<file path="config.mk">
export PLATFORM = asap7
export DESIGN_NAME = image_stream_reader
export DESIGN_NICKNAME = d
export VERILOG_FILES = /design/src/rtl/cnn_stream_pkg.sv /design/src/rtl/stream_skid_buffer.sv /design/src/rtl/image_stream_reader.sv
export SDC_FILE = /design/constraint.sdc
export NUM_CORES = 1
export LEC_CHECK = 0
export BUFFER_PORTS_ARGS = -buffer_cell BUFx2_ASAP7_75t_R
export CAP_MARGIN = 20
export CELL_PAD_IN_SITES_DETAIL_PLACEMENT = 1
export CELL_PAD_IN_SITES_GLOBAL_PLACEMENT = 2
export CORE_AREA = 2 2 12.1 12.3
export CORNER = TC
export CTS_CLUSTER_SIZE = 16
export DETAILED_ROUTE_END_ITERATION = 6
export DIE_AREA = 0 0 14.1 14.3
export GPL_ROUTABILITY_DRIVEN = 0
export GPL_TIMING_DRIVEN = 0
export PLACE_DENSITY_LB_ADDON = 0.1
export SKIP_LAST_GASP = 1
export SLEW_MARGIN = 20
export SYNTH_ARGS = -nofsm -noshare
export SYNTH_HDL_FRONTEND = slang
export SYNTH_HIERARCHICAL = 1
export SYNTH_MINIMUM_KEEP_SIZE = 0
export SYNTH_SLANG_ARGS = --single-unit
</file>
<file path="constraint.sdc">
# times in ps, capacitances in fF
create_clock -name clk -period 390 [get_ports clk]
set_input_delay 39 -clock clk [delete_from_list [all_inputs] [get_ports clk]]
set_output_delay 39 -clock clk [all_outputs]
set_load 1 [all_outputs]
</file>
<file path="src/rtl/cnn_stream_pkg.sv">
// Shared types for the CNN pixel-stream blocks: reader FSM states and the
// per-pixel frame/row marker sideband that travels alongside each pixel.
package cnn_stream_pkg;

   typedef enum logic [1:0] {
      IDLE  = 2'd0,
      RUN   = 2'd1,
      DRAIN = 2'd2
   } stream_state_t;

   typedef struct packed {
      logic sof;
      logic eol;
      logic eof;
   } stream_marker_t;

   localparam int MARKER_WIDTH = $bits(stream_marker_t);

   function automatic stream_marker_t make_marker(input logic first_pixel,
                                                  input logic last_col,
                                                  input logic last_pixel);
      stream_marker_t m;
      m.sof = first_pixel;
      m.eol = last_col;
      m.eof = last_pixel;
      return m;
   endfunction

endpackage

</file>
<file path="src/rtl/stream_skid_buffer.sv">
// Two-entry FIFO that catches RAM read data so a stalled consumer never loses
// a pixel. The head entry only changes on a pop, keeping the output stable.
module stream_skid_buffer #(
   parameter int WIDTH = 11
) (
   input  logic             clk,
   input  logic             rst,
   input  logic             push,
   input  logic [WIDTH-1:0] push_data,
   input  logic             pop,
   output logic             head_valid,
   output logic [WIDTH-1:0] head_data,
   output logic [1:0]       count
);

   logic [WIDTH-1:0] slot0;
   logic [WIDTH-1:0] slot1;
   logic [1:0]       count_q;
   logic             do_pop;
   logic             do_push;

   assign do_pop  = pop && (count_q != 2'd0);
   assign do_push = push && ((count_q != 2'd2) || do_pop);

   // slot0 is always the head; slot1 holds the second entry when full.
   always_ff @(posedge clk) begin
      if (rst) begin
         count_q <= 2'd0;
         slot0   <= '0;
         slot1   <= '0;
      end else begin
         case ({do_push, do_pop})
            2'b10: begin
               if (count_q == 2'd0) begin
                  slot0 <= push_data;
               end else begin
                  slot1 <= push_data;
               end
               count_q <= count_q + 2'd1;
            end
            2'b01: begin
               slot0   <= slot1;
               count_q <= count_q - 2'd1;
            end
            2'b11: begin
               if (count_q == 2'd1) begin
                  slot0 <= push_data;
               end else begin
                  slot0 <= slot1;
                  slot1 <= push_data;
               end
            end
            default: begin
            end
         endcase
      end
   end

   assign head_valid = (count_q != 2'd0);
   assign head_data  = slot0;
   assign count      = count_q;

endmodule

</file>
<file path="src/rtl/image_stream_reader.sv">
// Walks a row-major image in a 1-cycle-latency RAM and emits it as a
// valid/ready raster stream with sof/eol/eof markers.
module image_stream_reader
   import cnn_stream_pkg::*;
#(
   parameter int DATA_WIDTH = 8,
   parameter int IMG_WIDTH  = 28,
   parameter int IMG_HEIGHT = 28,
   parameter int ADDR_WIDTH = $clog2(IMG_WIDTH*IMG_HEIGHT)
) (
   input  logic                  clk,
   input  logic                  rst,
   input  logic                  start,
   output logic                  busy,
   output logic                  done,
   output logic                  mem_en,
   output logic [ADDR_WIDTH-1:0] mem_addr,
   input  logic [DATA_WIDTH-1:0] mem_rdata,
   output logic                  valid_out,
   input  logic                  ready_in,
   output logic [DATA_WIDTH-1:0] pixel_out,
   output logic                  sof,
   output logic                  eol,
   output logic                  eof
);

   localparam int PIXELS        = IMG_WIDTH * IMG_HEIGHT;
   localparam int COL_WIDTH     = $clog2(IMG_WIDTH + 1);
   localparam int ROW_WIDTH     = $clog2(IMG_HEIGHT + 1);
   localparam int PAYLOAD_WIDTH = DATA_WIDTH + MARKER_WIDTH;

   stream_state_t             state;
   stream_state_t             state_next;
   logic [ADDR_WIDTH-1:0]     addr;
   logic [COL_WIDTH-1:0]      col;
   logic [ROW_WIDTH-1:0]      row;
   logic                      inflight;
   stream_marker_t            inflight_marker;
   stream_marker_t            issue_marker;
   logic                      issue;
   logic                      pop;
   logic                      last_addr;
   logic                      last_col;
   logic [2:0]                occupancy;

   logic                      skid_valid;
   logic [PAYLOAD_WIDTH-1:0]  skid_head;
   logic [1:0]                skid_count;
   logic [DATA_WIDTH-1:0]     head_pixel;
   stream_marker_t            head_marker;

   assign pop          = skid_valid && ready_in;
   assign last_addr    = (addr == ADDR_WIDTH'(PIXELS - 1));
   assign last_col     = (col == COL_WIDTH'(IMG_WIDTH - 1));
   assign occupancy    = {1'b0, skid_count} + {2'b00, inflight};
   assign issue_marker = make_marker((row == '0) && (col == '0), last_col, last_addr);

   // A read may issue only if its data is guaranteed a skid slot on return.
   always_comb begin
      state_next = state;
      issue      = 1'b0;
      case (state)
         IDLE: begin
            if (start) begin
               state_next = RUN;
            end
         end
         RUN: begin
            issue = (occupancy < 3'd2) || ((occupancy == 3'd2) && pop);
            if (issue && last_addr) begin
               state_next = DRAIN;
            end
         end
         DRAIN: begin
            if (pop && head_marker.eof) begin
               state_next = IDLE;
            end
         end
         default: begin
            state_next = IDLE;
         end
      endcase
   end

   // Counters park at zero after the last read so the next frame starts clean.
   always_ff @(posedge clk) begin
      if (rst) begin
         state           <= IDLE;
         addr            <= '0;
         col             <= '0;
         row             <= '0;
         inflight        <= 1'b0;
         inflight_marker <= '0;
         done            <= 1'b0;
      end else begin
         state    <= state_next;
         done     <= (state == DRAIN) && (state_next == IDLE);
         inflight <= issue;
         if (issue) begin
            inflight_marker <= issue_marker;
            if (last_addr) begin
               addr <= '0;
               col  <= '0;
               row  <= '0;
            end else begin
               addr <= addr + ADDR_WIDTH'(1);
               if (last_col) begin
                  col <= '0;
                  row <= row + ROW_WIDTH'(1);
               end else begin
                  col <= col + COL_WIDTH'(1);
               end
            end
         end
      end
   end

   stream_skid_buffer #(
      .WIDTH(PAYLOAD_WIDTH)
   ) u_skid (
      .clk       (clk),
      .rst       (rst),
      .push      (inflight),
      .push_data ({mem_rdata, inflight_marker}),
      .pop       (pop),
      .head_valid(skid_valid),
      .head_data (skid_head),
      .count     (skid_count)
   );

   assign head_pixel  = skid_head[PAYLOAD_WIDTH-1:MARKER_WIDTH];
   assign head_marker = stream_marker_t'(skid_head[MARKER_WIDTH-1:0]);

   assign busy      = (state != IDLE);
   assign mem_en    = issue;
   assign mem_addr  = addr;
   assign valid_out = skid_valid;
   assign pixel_out = skid_valid ? head_pixel : '0;
   assign sof       = skid_valid && head_marker.sof;
   assign eol       = skid_valid && head_marker.eol;
   assign eof       = skid_valid && head_marker.eof;

endmodule

</file>
==> results.md, run 1 <==
* Status: completed
* Clk_skew at 6.71 ps
* Clk buf depth at 2
* Register area at 14.9 um2
* H-tree levels at 2
* Initial core utilization at 0.375
* First-pass GRT wire length at 1.25 mm
* Commonest non-fill, non-tap cells in the layout: 51 x INVx1, 50 x DFFHQNx1, 48 x BUFx2, 21 x NAND2x1, 20 x AND2x2
* Synth Register Bits at 51
* Min-delay worst type: in -> reg
* Syn_area_per_cell at 0.129 um2
* Syn Inst Count at 292
* Final setup margin at 15.6 ps
* Switching power total at 0.0787 mW
* Pleak at 42.0 nW
* Site row count at 37
* TritonCTS clock tree: built
* Clk Latency, worst-skew pair at 60 ps
* Starting DRC count in detailed routing at 62
* Final nets at 354
* Cell Area, Placed at 42.4 um2
* Slew Viols, Final at 0
* Combinational share of power at 0.135
* Final Hold Viols at 0
* Syn. warnings at 33
* Post-Synthesis Cell Area at 37.7 um2
* Commonest non-fill, non-tap cell in the layout: INVx1
* CP Class: reg -> out
* Maximum number of pins on one net before global-route repair at 17
* Relative slew margins at 0.797
* Post-synth ARST share at 0
* Count of cell types in the netlist at 37
* Vias at 2633
* Power Total at 0.301 mW
* Data required, critical path at 351 ps
* Clk slew on worst S/H paths at 51 ps
* Vert. Die Dim at 14.3 um
* Core Util, Final at 0.439
* Placeable Area at 100 um2
* Final period util at 0.960
* Ant. Diodes at 0
* Crit Reg-Reg Startpoint: u_skid/count[0]
* Fmax at 2670 MHz
* Residual DRC count at 0
* CP Capture Type: output pin
* Pre-CTS setup slack at 35.7 ps
* Setup tns final at 0 ps
* Ys flop type: DFFHQNx1
* Routed WL at 786 um
* Final setup viols at 0
* I/O Buffers at 36
* Hold Crit Start: mem_rdata[2]
* HPWL after detailed placement at 573 um
* Critical Path Start: u_skid/count[0]
* Final ANT Viol Nets at 0
* Switching share of power at 0.261
* Vias per cell at 6.31
* Max Cap Viol at 0
* Chip Width at 14.1 um
* Router iterations before antenna repair at 2
* Sinks on Clock Net at 51
* Worst-Margin Slew at 64.9 ps
* CTS Buf Count at 5
* Register area share after synthesis at 0.395
* Multi-input gate area at 18.6 um2
* Number of global-route vias before repair at 2597
* I/O pin count at 37
* Flop pwr share at 0.551
* Period minus WS final at 374 ps
* CTS Root Cell: BUFx2
* Wire length per cell at 1.88 um
* Clock share of power at 0.314
* Startpoint types: flip-flop
* Fillers at 667
* Tot GR Track Use at 0.0468
* Maximum fanout along the worst path at 10
* Unrepaired setup endpoints after global routing: no
* Int Power at 0.223 mW
* Arr. time, crit path at 335 ps
* Final Cell Area at 44.1 um2
* Pwr dens at 6840 nW/um2
* Grt total ovfl at 0
* Peak VDD IR at 3.00 mV
* Syn nets at 304
* Die ar. at 202 um2
* Syn-to-layout area delta at 17.0%
* Fraction of layout cells with a size suffix above 1 at 0.399
cell usage after synthesis (2+ instances only):
cell type,count,area [um2]
AO21x1,6,0.525
XOR2x2,2,0.321
XNOR2x2,4,0.642
OA21x2,6,0.612
OA211x2,16,1.87
OR2x2,4,0.350
DFFHQNx1,51,14.9
OR3x1,8,0.700
BUFx6f,5,0.729
AND2x2,20,1.75
OAI21x1,8,0.933
AOI21x1,13,1.52
AND3x2,2,0.204
OR4x2,3,0.350
NOR2x1,2,0.175
OR4x1,7,0.714
NAND2x1,22,1.92
INVx1,51,2.23
BUFx2,5,0.365
AND3x1,13,1.14
INVx2,4,0.233
AND4x1,6,0.612
AO221x1,11,1.60
BUFx3,3,0.262
OR5x1,7,0.816
NAND2x2,2,0.292
worst paths after layout:
check / end / slack [ps] / cells after the start
worst max register to register: row[4] / 74 / 11
worst min-delay path: u_skid/slot1[5] / 4 / 2
worst min register to register: u_skid/head_data[7] / 51 / 1
worst max-delay path: mem_en / 16 / 10
worst max-delay path: stages (launching register included):
cell      delay [ps]
DFFHQNx1          61
BUFx6f            23
NAND2x2           16
NAND2x1           16
AND3x1            23
BUFx6f            21
OR3x1             31
BUFx6f            24
INVx2             12
BUFx6f            23
BUFx2             22
registers in the layout, indices dropped and copies added, names as in the netlist:
name              count
done                  1
inflight_marker       3
col                   5
u_skid/count          2
u_skid/head_data     11
inflight              1
mem_addr             10
u_skid/slot1         11
state                 2
row                   5
per-stage QoR:
stage	hold WS, ps	cells
detailed placement	53.2	402
CTS	2.01	413
global placement	52.6	402
global route	0.173	417
finish	4.12	417
floorplan	33.7	292
kinds of logic (layout without fill, tap and decap cells):
| group | count (synthesis) | count (layout) | share of synthesized area |
|---|---|---|---|
| and+or+nand+nor | 98 | 98 | 0.247 |
| buffers and inverters | 70 | 121 | 0.111 |
| AOI/OAI and AO/OA | 67 | 67 | 0.221 |
| DFF | 51 | 51 | 0.395 |
| xor gates and xnor gates | 6 | 6 | 0.0256 |
routing by layer:
layer | routed length [um] | GRT usage | up-vias
M1 | - | - | 1099
M2 | 320 | 0.0990 | 1443
M3 | 410 | 0.100 | 65
M4 | 39 | 0.0148 | 26
M5 | 16 | 0.0112 | 0
M6 | 0 | 0 | 0
M7 | 0 | 0 | -
power by group through the flow:
stage	Combinational, mW	Clock [mW]	Sequential [mW]
after floorplan	0.0307	0	0.173
after global placement	0.0390	0	0.173
after detailed placement	0.0392	0	0.173
after CTS	0.0398	0.0962	0.166
after global routing	0.0430	0.0995	0.167
final	0.0406	0.0946	0.166
timing repair:
action	CTS	global route
gates resized for setup	2	1
setup endpoints to repair	1	1
hold buffers	1	1
pin swaps	2	1
endpoints found under the hold margin	2	1
setup buffers	2	3
final cells by class:
cell class                      count  area share
Multi-Input combinational cell    171       0.423
Sequential cell                    51       0.338
Timing Repair Buffer               43      0.0728
Inverter                           55      0.0559
Tap cell                           74      0.0490
Buffer                             15      0.0400
Clock buffer                        6      0.0182
Clock inverter                      2     0.00331
Power figures use the tool's default switching activity.
==> run 2: changes to the inputs <==
--- a/config.mk
+++ b/config.mk
@@ -7,7 +7,7 @@
 export LEC_CHECK = 0
 export BUFFER_PORTS_ARGS = -buffer_cell BUFx2_ASAP7_75t_R
 export CAP_MARGIN = 20
-export CELL_PAD_IN_SITES_DETAIL_PLACEMENT = 1
+export CELL_PAD_IN_SITES_DETAIL_PLACEMENT = 2
 export CELL_PAD_IN_SITES_GLOBAL_PLACEMENT = 2
 export CORE_AREA = 2 2 12.1 12.3
 export CORNER = TC
@@ -17,6 +17,7 @@
 export GPL_ROUTABILITY_DRIVEN = 0
 export GPL_TIMING_DRIVEN = 0
 export PLACE_DENSITY_LB_ADDON = 0.1
+export SKIP_CTS_REPAIR_TIMING = 1
 export SKIP_LAST_GASP = 1
 export SLEW_MARGIN = 20
 export SYNTH_ARGS = -nofsm -noshare
==> results.md, run 2 (same netlist as run 1, synthesis figures left out) <==
* Commonest non-fill, non-tap cells in the layout: 55 x BUFx2, 51 x INVx1, 50 x DFFHQNx1, 20 x NAND2x1, 20 x AND2x2 (was 51 x INVx1, 50 x DFFHQNx1, 48 x BUFx2, 21 x NAND2x1, 20 x AND2x2)
* CP most frequent cell: BUFx6f (unchanged)
* Syn-to-layout area delta at 19.7% (was 17.0%)
* Relative slew margins at 0.803 (was 0.797)
* Clk slew on worst S/H paths at 58 ps (was 51 ps)
* First-pass GRT wire length at 1.30 mm (was 1.25 mm)
* Slowest stage delay, CP at 77 ps (was 61 ps)
* Final Hold Viols at 0 (unchanged)
* Clk Latency, worst-skew pair at 62 ps (was 60 ps)
* Tot GR Track Use at 0.0488 (was 0.0468)
* Commonest non-fill, non-tap cell in the layout: BUFx2 (was INVx1)
* Clk_skew at 7.43 ps (was 6.71 ps)
* Core Util, Final at 0.449 (was 0.439)
* Chip Width at 14.1 um (unchanged)
* Router iterations before antenna repair at 4 (was 2)
* Peak VDD IR at 1.79 mV (was 3.00 mV)
* Maximum number of pins on one net before global-route repair at 19 (was 17)
* Arr. time, crit path at 331 ps (was 335 ps)
* Die ar. at 202 um2 (unchanged)
* Grt total ovfl at 0 (unchanged)
* CP Capture Type: output pin (unchanged)
* Period minus WS final at 370 ps (was 374 ps)
* Starting DRC count in detailed routing at 100 (was 62)
* Buf/Inv on CP at 5 (was 6)
* Initial core utilization at 0.375 (unchanged)
* Clock share of power at 0.272 (was 0.314)
* Clk buf depth at 2 (unchanged)
* Fmax at 2710 MHz (was 2670 MHz)
* Wire length per cell at 1.90 um (was 1.88 um)
* I/O pin count at 37 (unchanged)
* Vias at 2661 (was 2633)
* Worst-Margin Slew at 63.0 ps (was 64.9 ps)
* Switching share of power at 0.295 (was 0.261)
* Vias per cell at 6.20 (was 6.31)
* Maximum fanout along the worst path at 10 (unchanged)
* CP cell instances: NAND2x2 > NAND2x2 > AND3x1 > BUFx6f > OR3x1 > BUFx6f > INVx2 > BUFx6f > BUFx2 (was BUFx6f > NAND2x2 > NAND2x1 > AND3x1 > BUFx6f > OR3x1 > BUFx6f > INVx2 > BUFx6f > BUFx2)
* Sinks on Clock Net at 51 (unchanged)
* Combinational share of power at 0.151 (was 0.135)
* Residual DRC count at 0 (unchanged)
* Min-delay worst type: in -> reg (unchanged)
* Fraction of layout cells with a size suffix above 1 at 0.423 (was 0.399)
* Crit-path leading delay family: buffers and inverters (unchanged)
* Setup tns final at 0 ps (unchanged)
* Unrepaired setup endpoints after global routing: no (unchanged)
* TritonCTS clock tree: built (unchanged)
* H-tree levels at 2 (unchanged)
* Final period util at 0.948 (was 0.960)
* Pwr dens at 6400 nW/um2 (was 6840 nW/um2)
* I/O Buffers at 36 (unchanged)
* CP Class: reg -> out (unchanged)
* Final ANT Viol Nets at 0 (unchanged)
* Int Power at 0.203 mW (was 0.223 mW)
* Max Cap Viol at 0 (unchanged)
* HPWL after detailed placement at 599 um (was 573 um)
* Status: completed (unchanged)
* Ant. Diodes at 0 (unchanged)
* Flop pwr share at 0.577 (was 0.551)
* Critical-path top delay cell: DFFHQNx2 (was DFFHQNx1)
* Routed WL at 816 um (was 786 um)
* Fillers at 681 (was 667)
* Pleak at 42.8 nW (was 42.0 nW)
* Startpoint types: flip-flop (unchanged)
* Final setup viols at 0 (unchanged)
* Placeable Area at 100 um2 (unchanged)
* Final nets at 366 (was 354)
* Data required, critical path at 351 ps (about the same)
* Slew Viols, Final at 0 (unchanged)
* CTS Root Cell: BUFx2 (unchanged)
* Switching power total at 0.0850 mW (was 0.0787 mW)
* Number of global-route vias before repair at 2730 (was 2597)
* Vert. Die Dim at 14.3 um (unchanged)
* Site row count at 37 (unchanged)
* CTS Buf Count at 5 (unchanged)
==> run 2: final timing paths <==
kind | from | end | slack (ps) | depth (start not counted)
worst max register to register | u_skid/count[1] | row[4] | 54 | 11
worst max-delay path | u_skid/count[1] | mem_en | 20 | 9
worst min register to register | u_skid/head_data[0] | u_skid/head_data[0] | 51 | 1
worst min-delay path | rst | row[1] | 7 | 3
==> run 2: cell type report <==
type,instances,area [um2],share of cell area
Clock inverter,3,0.539,0.0120
Sequential cell,51,14.9,0.330
Timing Repair Buffer,55,4.18,0.0929
Multi-Input combinational cell,171,18.7,0.415
Buffer,15,1.76,0.0391
Tap cell,74,2.16,0.0479
Inverter,55,2.46,0.0547
Clock buffer,5,0.365,0.00809
==> run 2: worst reg2reg max path, stage delays in order, from the launching register on <==
cell	delay, ps
DFFHQNx2	77
NAND2x2	27
NAND2x2	15
AND3x1	21
BUFx6f	21
OR3x1	33
BUFx6f	24
INVx2	12
BUFx6f	19
BUFx3	24
AO31x2	24
AND3x2	27
==> run 2: routing by layer <==
metal,global-route usage,wire length [um],vias to the layer above
M7,0,0,-
M6,0,0,0
M5,0.0118,18,0
M4,0.0126,33,23
M3,0.105,429,67
M2,0.105,334,1448
M1,-,-,1123
==> run 2: power groups by stage <==
stage	logic, mW	clock network, mW	registers [mW]
2_1_floorplan	0.0307	0	0.173
3_3_place_gp	0.0390	0	0.173
3_5_place_dp	0.0392	0	0.173
4_1_cts	0.0394	0.0796	0.166
5_1_grt	0.0463	0.0842	0.167
6_report	0.0436	0.0785	0.166
==> run 2: through the flow <==
stage	instance area [um2]	setup WS [ps]	power, mW	std cells	hold slack, ps
floorplan	37.7	64.0	0.204	292	33.7
global placement	42.4	39.5	0.212	402	52.6
detailed placement	42.4	36.9	0.213	402	53.2
CTS	43.3	-33.1	0.285	410	-10.1
global route	45.1	6.95	0.297	429	3.55
finish	45.1	20.4	0.288	429	7.29
==> run 3: changes to the inputs <==
--- a/config.mk
+++ b/config.mk
@@ -5,17 +5,17 @@
 export SDC_FILE = /design/constraint.sdc
 export NUM_CORES = 1
 export LEC_CHECK = 0
+export ABC_AREA = 1
 export BUFFER_PORTS_ARGS = -buffer_cell BUFx2_ASAP7_75t_R
 export CAP_MARGIN = 20
 export CELL_PAD_IN_SITES_DETAIL_PLACEMENT = 2
 export CELL_PAD_IN_SITES_GLOBAL_PLACEMENT = 2
-export CORE_AREA = 2 2 12.1 12.3
+export CORE_AREA = 2 2 14 14.2
 export CORNER = TC
 export CTS_CLUSTER_SIZE = 16
 export DETAILED_ROUTE_END_ITERATION = 6
-export DIE_AREA = 0 0 14.1 14.3
+export DIE_AREA = 0 0 16 16.2
 export GPL_ROUTABILITY_DRIVEN = 0
-export GPL_TIMING_DRIVEN = 0
 export PLACE_DENSITY_LB_ADDON = 0.1
 export SKIP_CTS_REPAIR_TIMING = 1
 export SKIP_LAST_GASP = 1
==> results.md, run 3 <==
* Main combinational cell family by area after synthesis: simple AND/OR/NAND/NOR gates (unchanged)
* I/O pin count at 37 (unchanged)
* Worst-Margin Slew at 137 ps (was 63.0 ps)
* Period minus WS final at 350 ps (was 370 ps)
* Router iterations before antenna repair at 4 (unchanged)
* Syn Inst Count at 425 (was 292)
* Final period util at 0.897 (was 0.948)
* Syn_area_per_cell at 0.115 um2 (was 0.129 um2)
* Count of cell types in the netlist at 29 (was 37)
* Pwr dens at 6810 nW/um2 (was 6400 nW/um2)
* Commonest non-fill, non-tap cells in the layout: 68 x INVx1, 57 x NAND2x1, 51 x DFFHQNx1, 39 x AOI21x1, 37 x BUFx2 (was 55 x BUFx2, 51 x INVx1, 50 x DFFHQNx1, 20 x NAND2x1, 20 x AND2x2)
* Int Power at 0.251 mW (was 0.203 mW)
* Top post-synthesis cells by count: 68 x INVx1, 57 x NAND2x1, 51 x DFFHQNx1, 39 x AOI21x1, 31 x NOR2x1 (was 51 x DFFHQNx1, 51 x INVx1, 22 x NAND2x1, 20 x AND2x2, 16 x OA211x2)
* Peak VDD IR at 2.15 mV (was 1.79 mV)
* Initial core utilization at 0.346 (was 0.375)
* Slowest stage delay, CP at 61 ps (was 77 ps)
* Final setup viols at 0 (unchanged)
* Critical-path top delay cell: DFFHQNx1 (was DFFHQNx2)
* Status: completed (unchanged)
* Max Cap Viol at 0 (unchanged)
* Maximum fanout along the worst path at 18 (was 10)
* HPWL after detailed placement at 790 um (was 599 um)
* Switching power total at 0.116 mW (was 0.0850 mW)
* Ant. Diodes at 0 (unchanged)
* Crit Reg-Reg Startpoint: u_skid/count[0] (was u_skid/count[1])
* Pleak at 47.7 nW (was 42.8 nW)
* Register area at 14.9 um2 (about the same)
* CTS Root Cell: BUFx4 (was BUFx2)
* Flop pwr share at 0.464 (was 0.577)
* Clk_skew at 4.38 ps (was 7.43 ps)
* Slew Viols, Final at 0 (unchanged)
* Post-synthesis compound-gate area fraction at 0.242 (was 0.221)
* Arr. time, crit path at 311 ps (was 331 ps)
* Buf/Inv on CP at 5 (unchanged)
* Register area share after synthesis at 0.303 (was 0.395)
* Simple-Gate Fraction of Synth Area at 0.317 (was 0.247)
* Setup tns final at 0 ps (unchanged)
* Wire length per cell at 1.94 um (was 1.90 um)
* CP Class: reg -> out (unchanged)
* Worst hold path cell count at 4 (was 3)
* Maximum number of pins on one net before global-route repair at 26 (was 19)
* Worst Hold End: state[0] (was row[1])
* Multi-input gate area at 28.2 um2 (was 18.7 um2)
* Final ANT Viol Nets at 0 (unchanged)
* Die ar. at 259 um2 (was 202 um2)
* XOR/XNOR share of the synthesized area at 0.0163 (was 0.0256)
* First-pass GRT wire length at 1.72 mm (was 1.30 mm)
* Tot GR Track Use at 0.0514 (was 0.0488)
* Placeable Area at 142 um2 (was 100 um2)
* Hold Crit Start: start (was rst)
* Min-delay worst type: in -> reg (unchanged)
* Area contributors post-synth: DFFHQNx1 30%, NAND2x1 10%, AOI21x1 9.3% (was DFFHQNx1 39%, INVx1 5.9%, NAND2x1 5.1%)
* Syn. warnings at 33 (unchanged)
* Fraction of layout cells with a size suffix above 1 at 0.236 (was 0.423)
* Syn-to-layout area delta at 9.95% (was 19.7%)
* CP Capture Type: output pin (unchanged)
* Most frequent cell after synthesis: INVx1
* Synth top area share at 0.303 (was 0.395)
* Commonest non-fill, non-tap cell in the layout: INVx1 (was BUFx2)
* Combinational share of power at 0.231 (was 0.151)
* Chip Width at 16 um (was 14.1 um)
* Ys flop type: DFFHQNx1 (unchanged)
* Data required, critical path at 351 ps (about the same)
* Unrepaired setup endpoints after global routing: no (unchanged)
* Adder-cell area share of the yosys netlist at 0 (unchanged)
* Residual DRC count at 0 (unchanged)
* Final Hold Viols at 0 (unchanged)
* Syn nets at 437 (was 304)
* Clk buf depth at 2 (unchanged)
* Switching share of power at 0.316 (was 0.295)
* Reg-to-reg slack, setup at 80 ps (was 54 ps)
* Vert. Die Dim at 16.2 um (was 14.3 um)
* Synth area leader: DFFHQNx1 (unchanged)
* Post-Synthesis Cell Area at 49.1 um2 (was 37.7 um2)
* Synth Register Bits at 51 (unchanged)
* Starting DRC count in detailed routing at 60 (was 100)
* CTS Buf Count at 5 (unchanged)
* Post-synth ARST share at 0 (unchanged)
* Fillers at 907 (was 681)
* Clk Latency, worst-skew pair at 63 ps (was 62 ps)
* Clk slew on worst S/H paths at 30 ps (was 58 ps)
* Sinks on Clock Net at 51 (unchanged)
* Grt total ovfl at 0 (unchanged)
* I/O Buffers at 36 (unchanged)
* Vias per cell at 6.05 (was 6.20)
* Number of global-route vias before repair at 3467 (was 2730)
* Final nets at 468 (was 366)
* Routed WL at 1.06 mm (was 816 um)
* Fmax at 2860 MHz (was 2710 MHz)
* TritonCTS clock tree: built (unchanged)
* Site row count at 44 (was 37)
* Vias at 3298 (was 2661)
* Final Instance Count excl. Fillers at 545 (was 429)
* Relative slew margins at 0.571 (was 0.803)
* Startpoint types: flip-flop (unchanged)
* CP cell instances: BUFx3 > INVx3 > AOI21x1 > INVx2 > AOI21x1 > BUFx3 > BUFx2 (was NAND2x2 > NAND2x2 > AND3x1 > BUFx6f > OR3x1 > BUFx6f > INVx2 > BUFx6f > BUFx2)
* FF-to-FF path depth at 10 (was 11)
* R2R Path End: row[4] (unchanged)
* H-tree levels at 2 (unchanged)
* Placed Cells incl. Taps at 536 (was 402)
* Clock share of power at 0.305 (was 0.272)
* Crit-path leading delay family: buffers and inverters (unchanged)
run 3: cell types whose count changed after synthesis, sizes merged, moves of 7 or more:
cell,previous run,this run
OA211,16,0
AOI21,13,39
INV,55,77
OR3,8,26
NOR2,2,37
OR5,8,0
NAND2,24,61
OAI21,8,19
OR4,10,3
AO21,6,29
AOI211,1,10
AO221,11,0
run 3: worst max-delay path by stage:
stage / startpoint / end / slack (ps) / cells after the start
floorplan: u_skid/count[0] / mem_addr[4] / 90 / 9
global placement: u_skid/count[0] / row[4] / 88 / 10
detailed placement: u_skid/count[0] / mem_addr[8] / 83 / 9
CTS: u_skid/count[1] / mem_en / 35 / 7
global route: u_skid/count[1] / mem_en / 21 / 7
finish: u_skid/count[1] / mem_en / 40 / 7
run 3: cell families after synthesis:
family                 after synthesis
buffers and inverters               98
XOR/XNOR                             5
AO/OA/AOI/OAI                      104
AND/OR/NAND/NOR                    167
flip-flops                          51
run 3: final cells by class:
cell class / count / area share
Clock inverter: 1 / 0.00189
Tap cell: 88 / 0.0476
Timing Repair Buffer: 45 / 0.0640
Multi-Input combinational cell: 276 / 0.523
Inverter: 77 / 0.0678
Sequential cell: 51 / 0.276
Clock buffer: 7 / 0.0197
run 3: metal layers:
layer	wire length, um	track usage
M2	435	0.105
M3	552	0.112
M4	41	0.0177
M5	28	0.0129
M6	0	0
M7	0	0
run 3: metrics by stage:
| stage | hold slack (ps) | utilization | setup WS [ps] | cell area, um2 | power (mW) |
|---|---|---|---|---|---|
| 6_report | 6.90 | 0.381 | 40.3 | 54.0 | 0.368 |
| 5_1_grt | 4.62 | 0.381 | 21.4 | 54.0 | 0.381 |
| 4_1_cts | -5.52 | 0.380 | 35.5 | 53.9 | 0.373 |
| 3_5_place_dp | 62.0 | 0.372 | 83.3 | 52.7 | 0.264 |
| 3_3_place_gp | 61.7 | 0.372 | 88.4 | 52.7 | 0.263 |
| 2_1_floorplan | 47.4 | - | 89.7 | 49.1 | 0.254 |
run 3: worst reg2reg max path, stage delays in order, from the launching register on:
cell,delay (ps)
DFFHQNx1,60
BUFx3,41
INVx8,21
INVx1,13
NAND2x1,12
AOI21x1,13
OAI21x1,48
BUFx6f,40
NOR2x2,23
NAND2x1,24
AOI21x1,11
run 3: power by group through the flow:
stage               clock network [mW]  registers (mW)  logic (mW)
finish                           0.112           0.171      0.0850
global route                     0.120           0.171      0.0905
CTS                              0.116           0.171      0.0863
detailed placement                   0           0.178      0.0861
global placement                     0           0.178      0.0855
floorplan                            0           0.177      0.0769
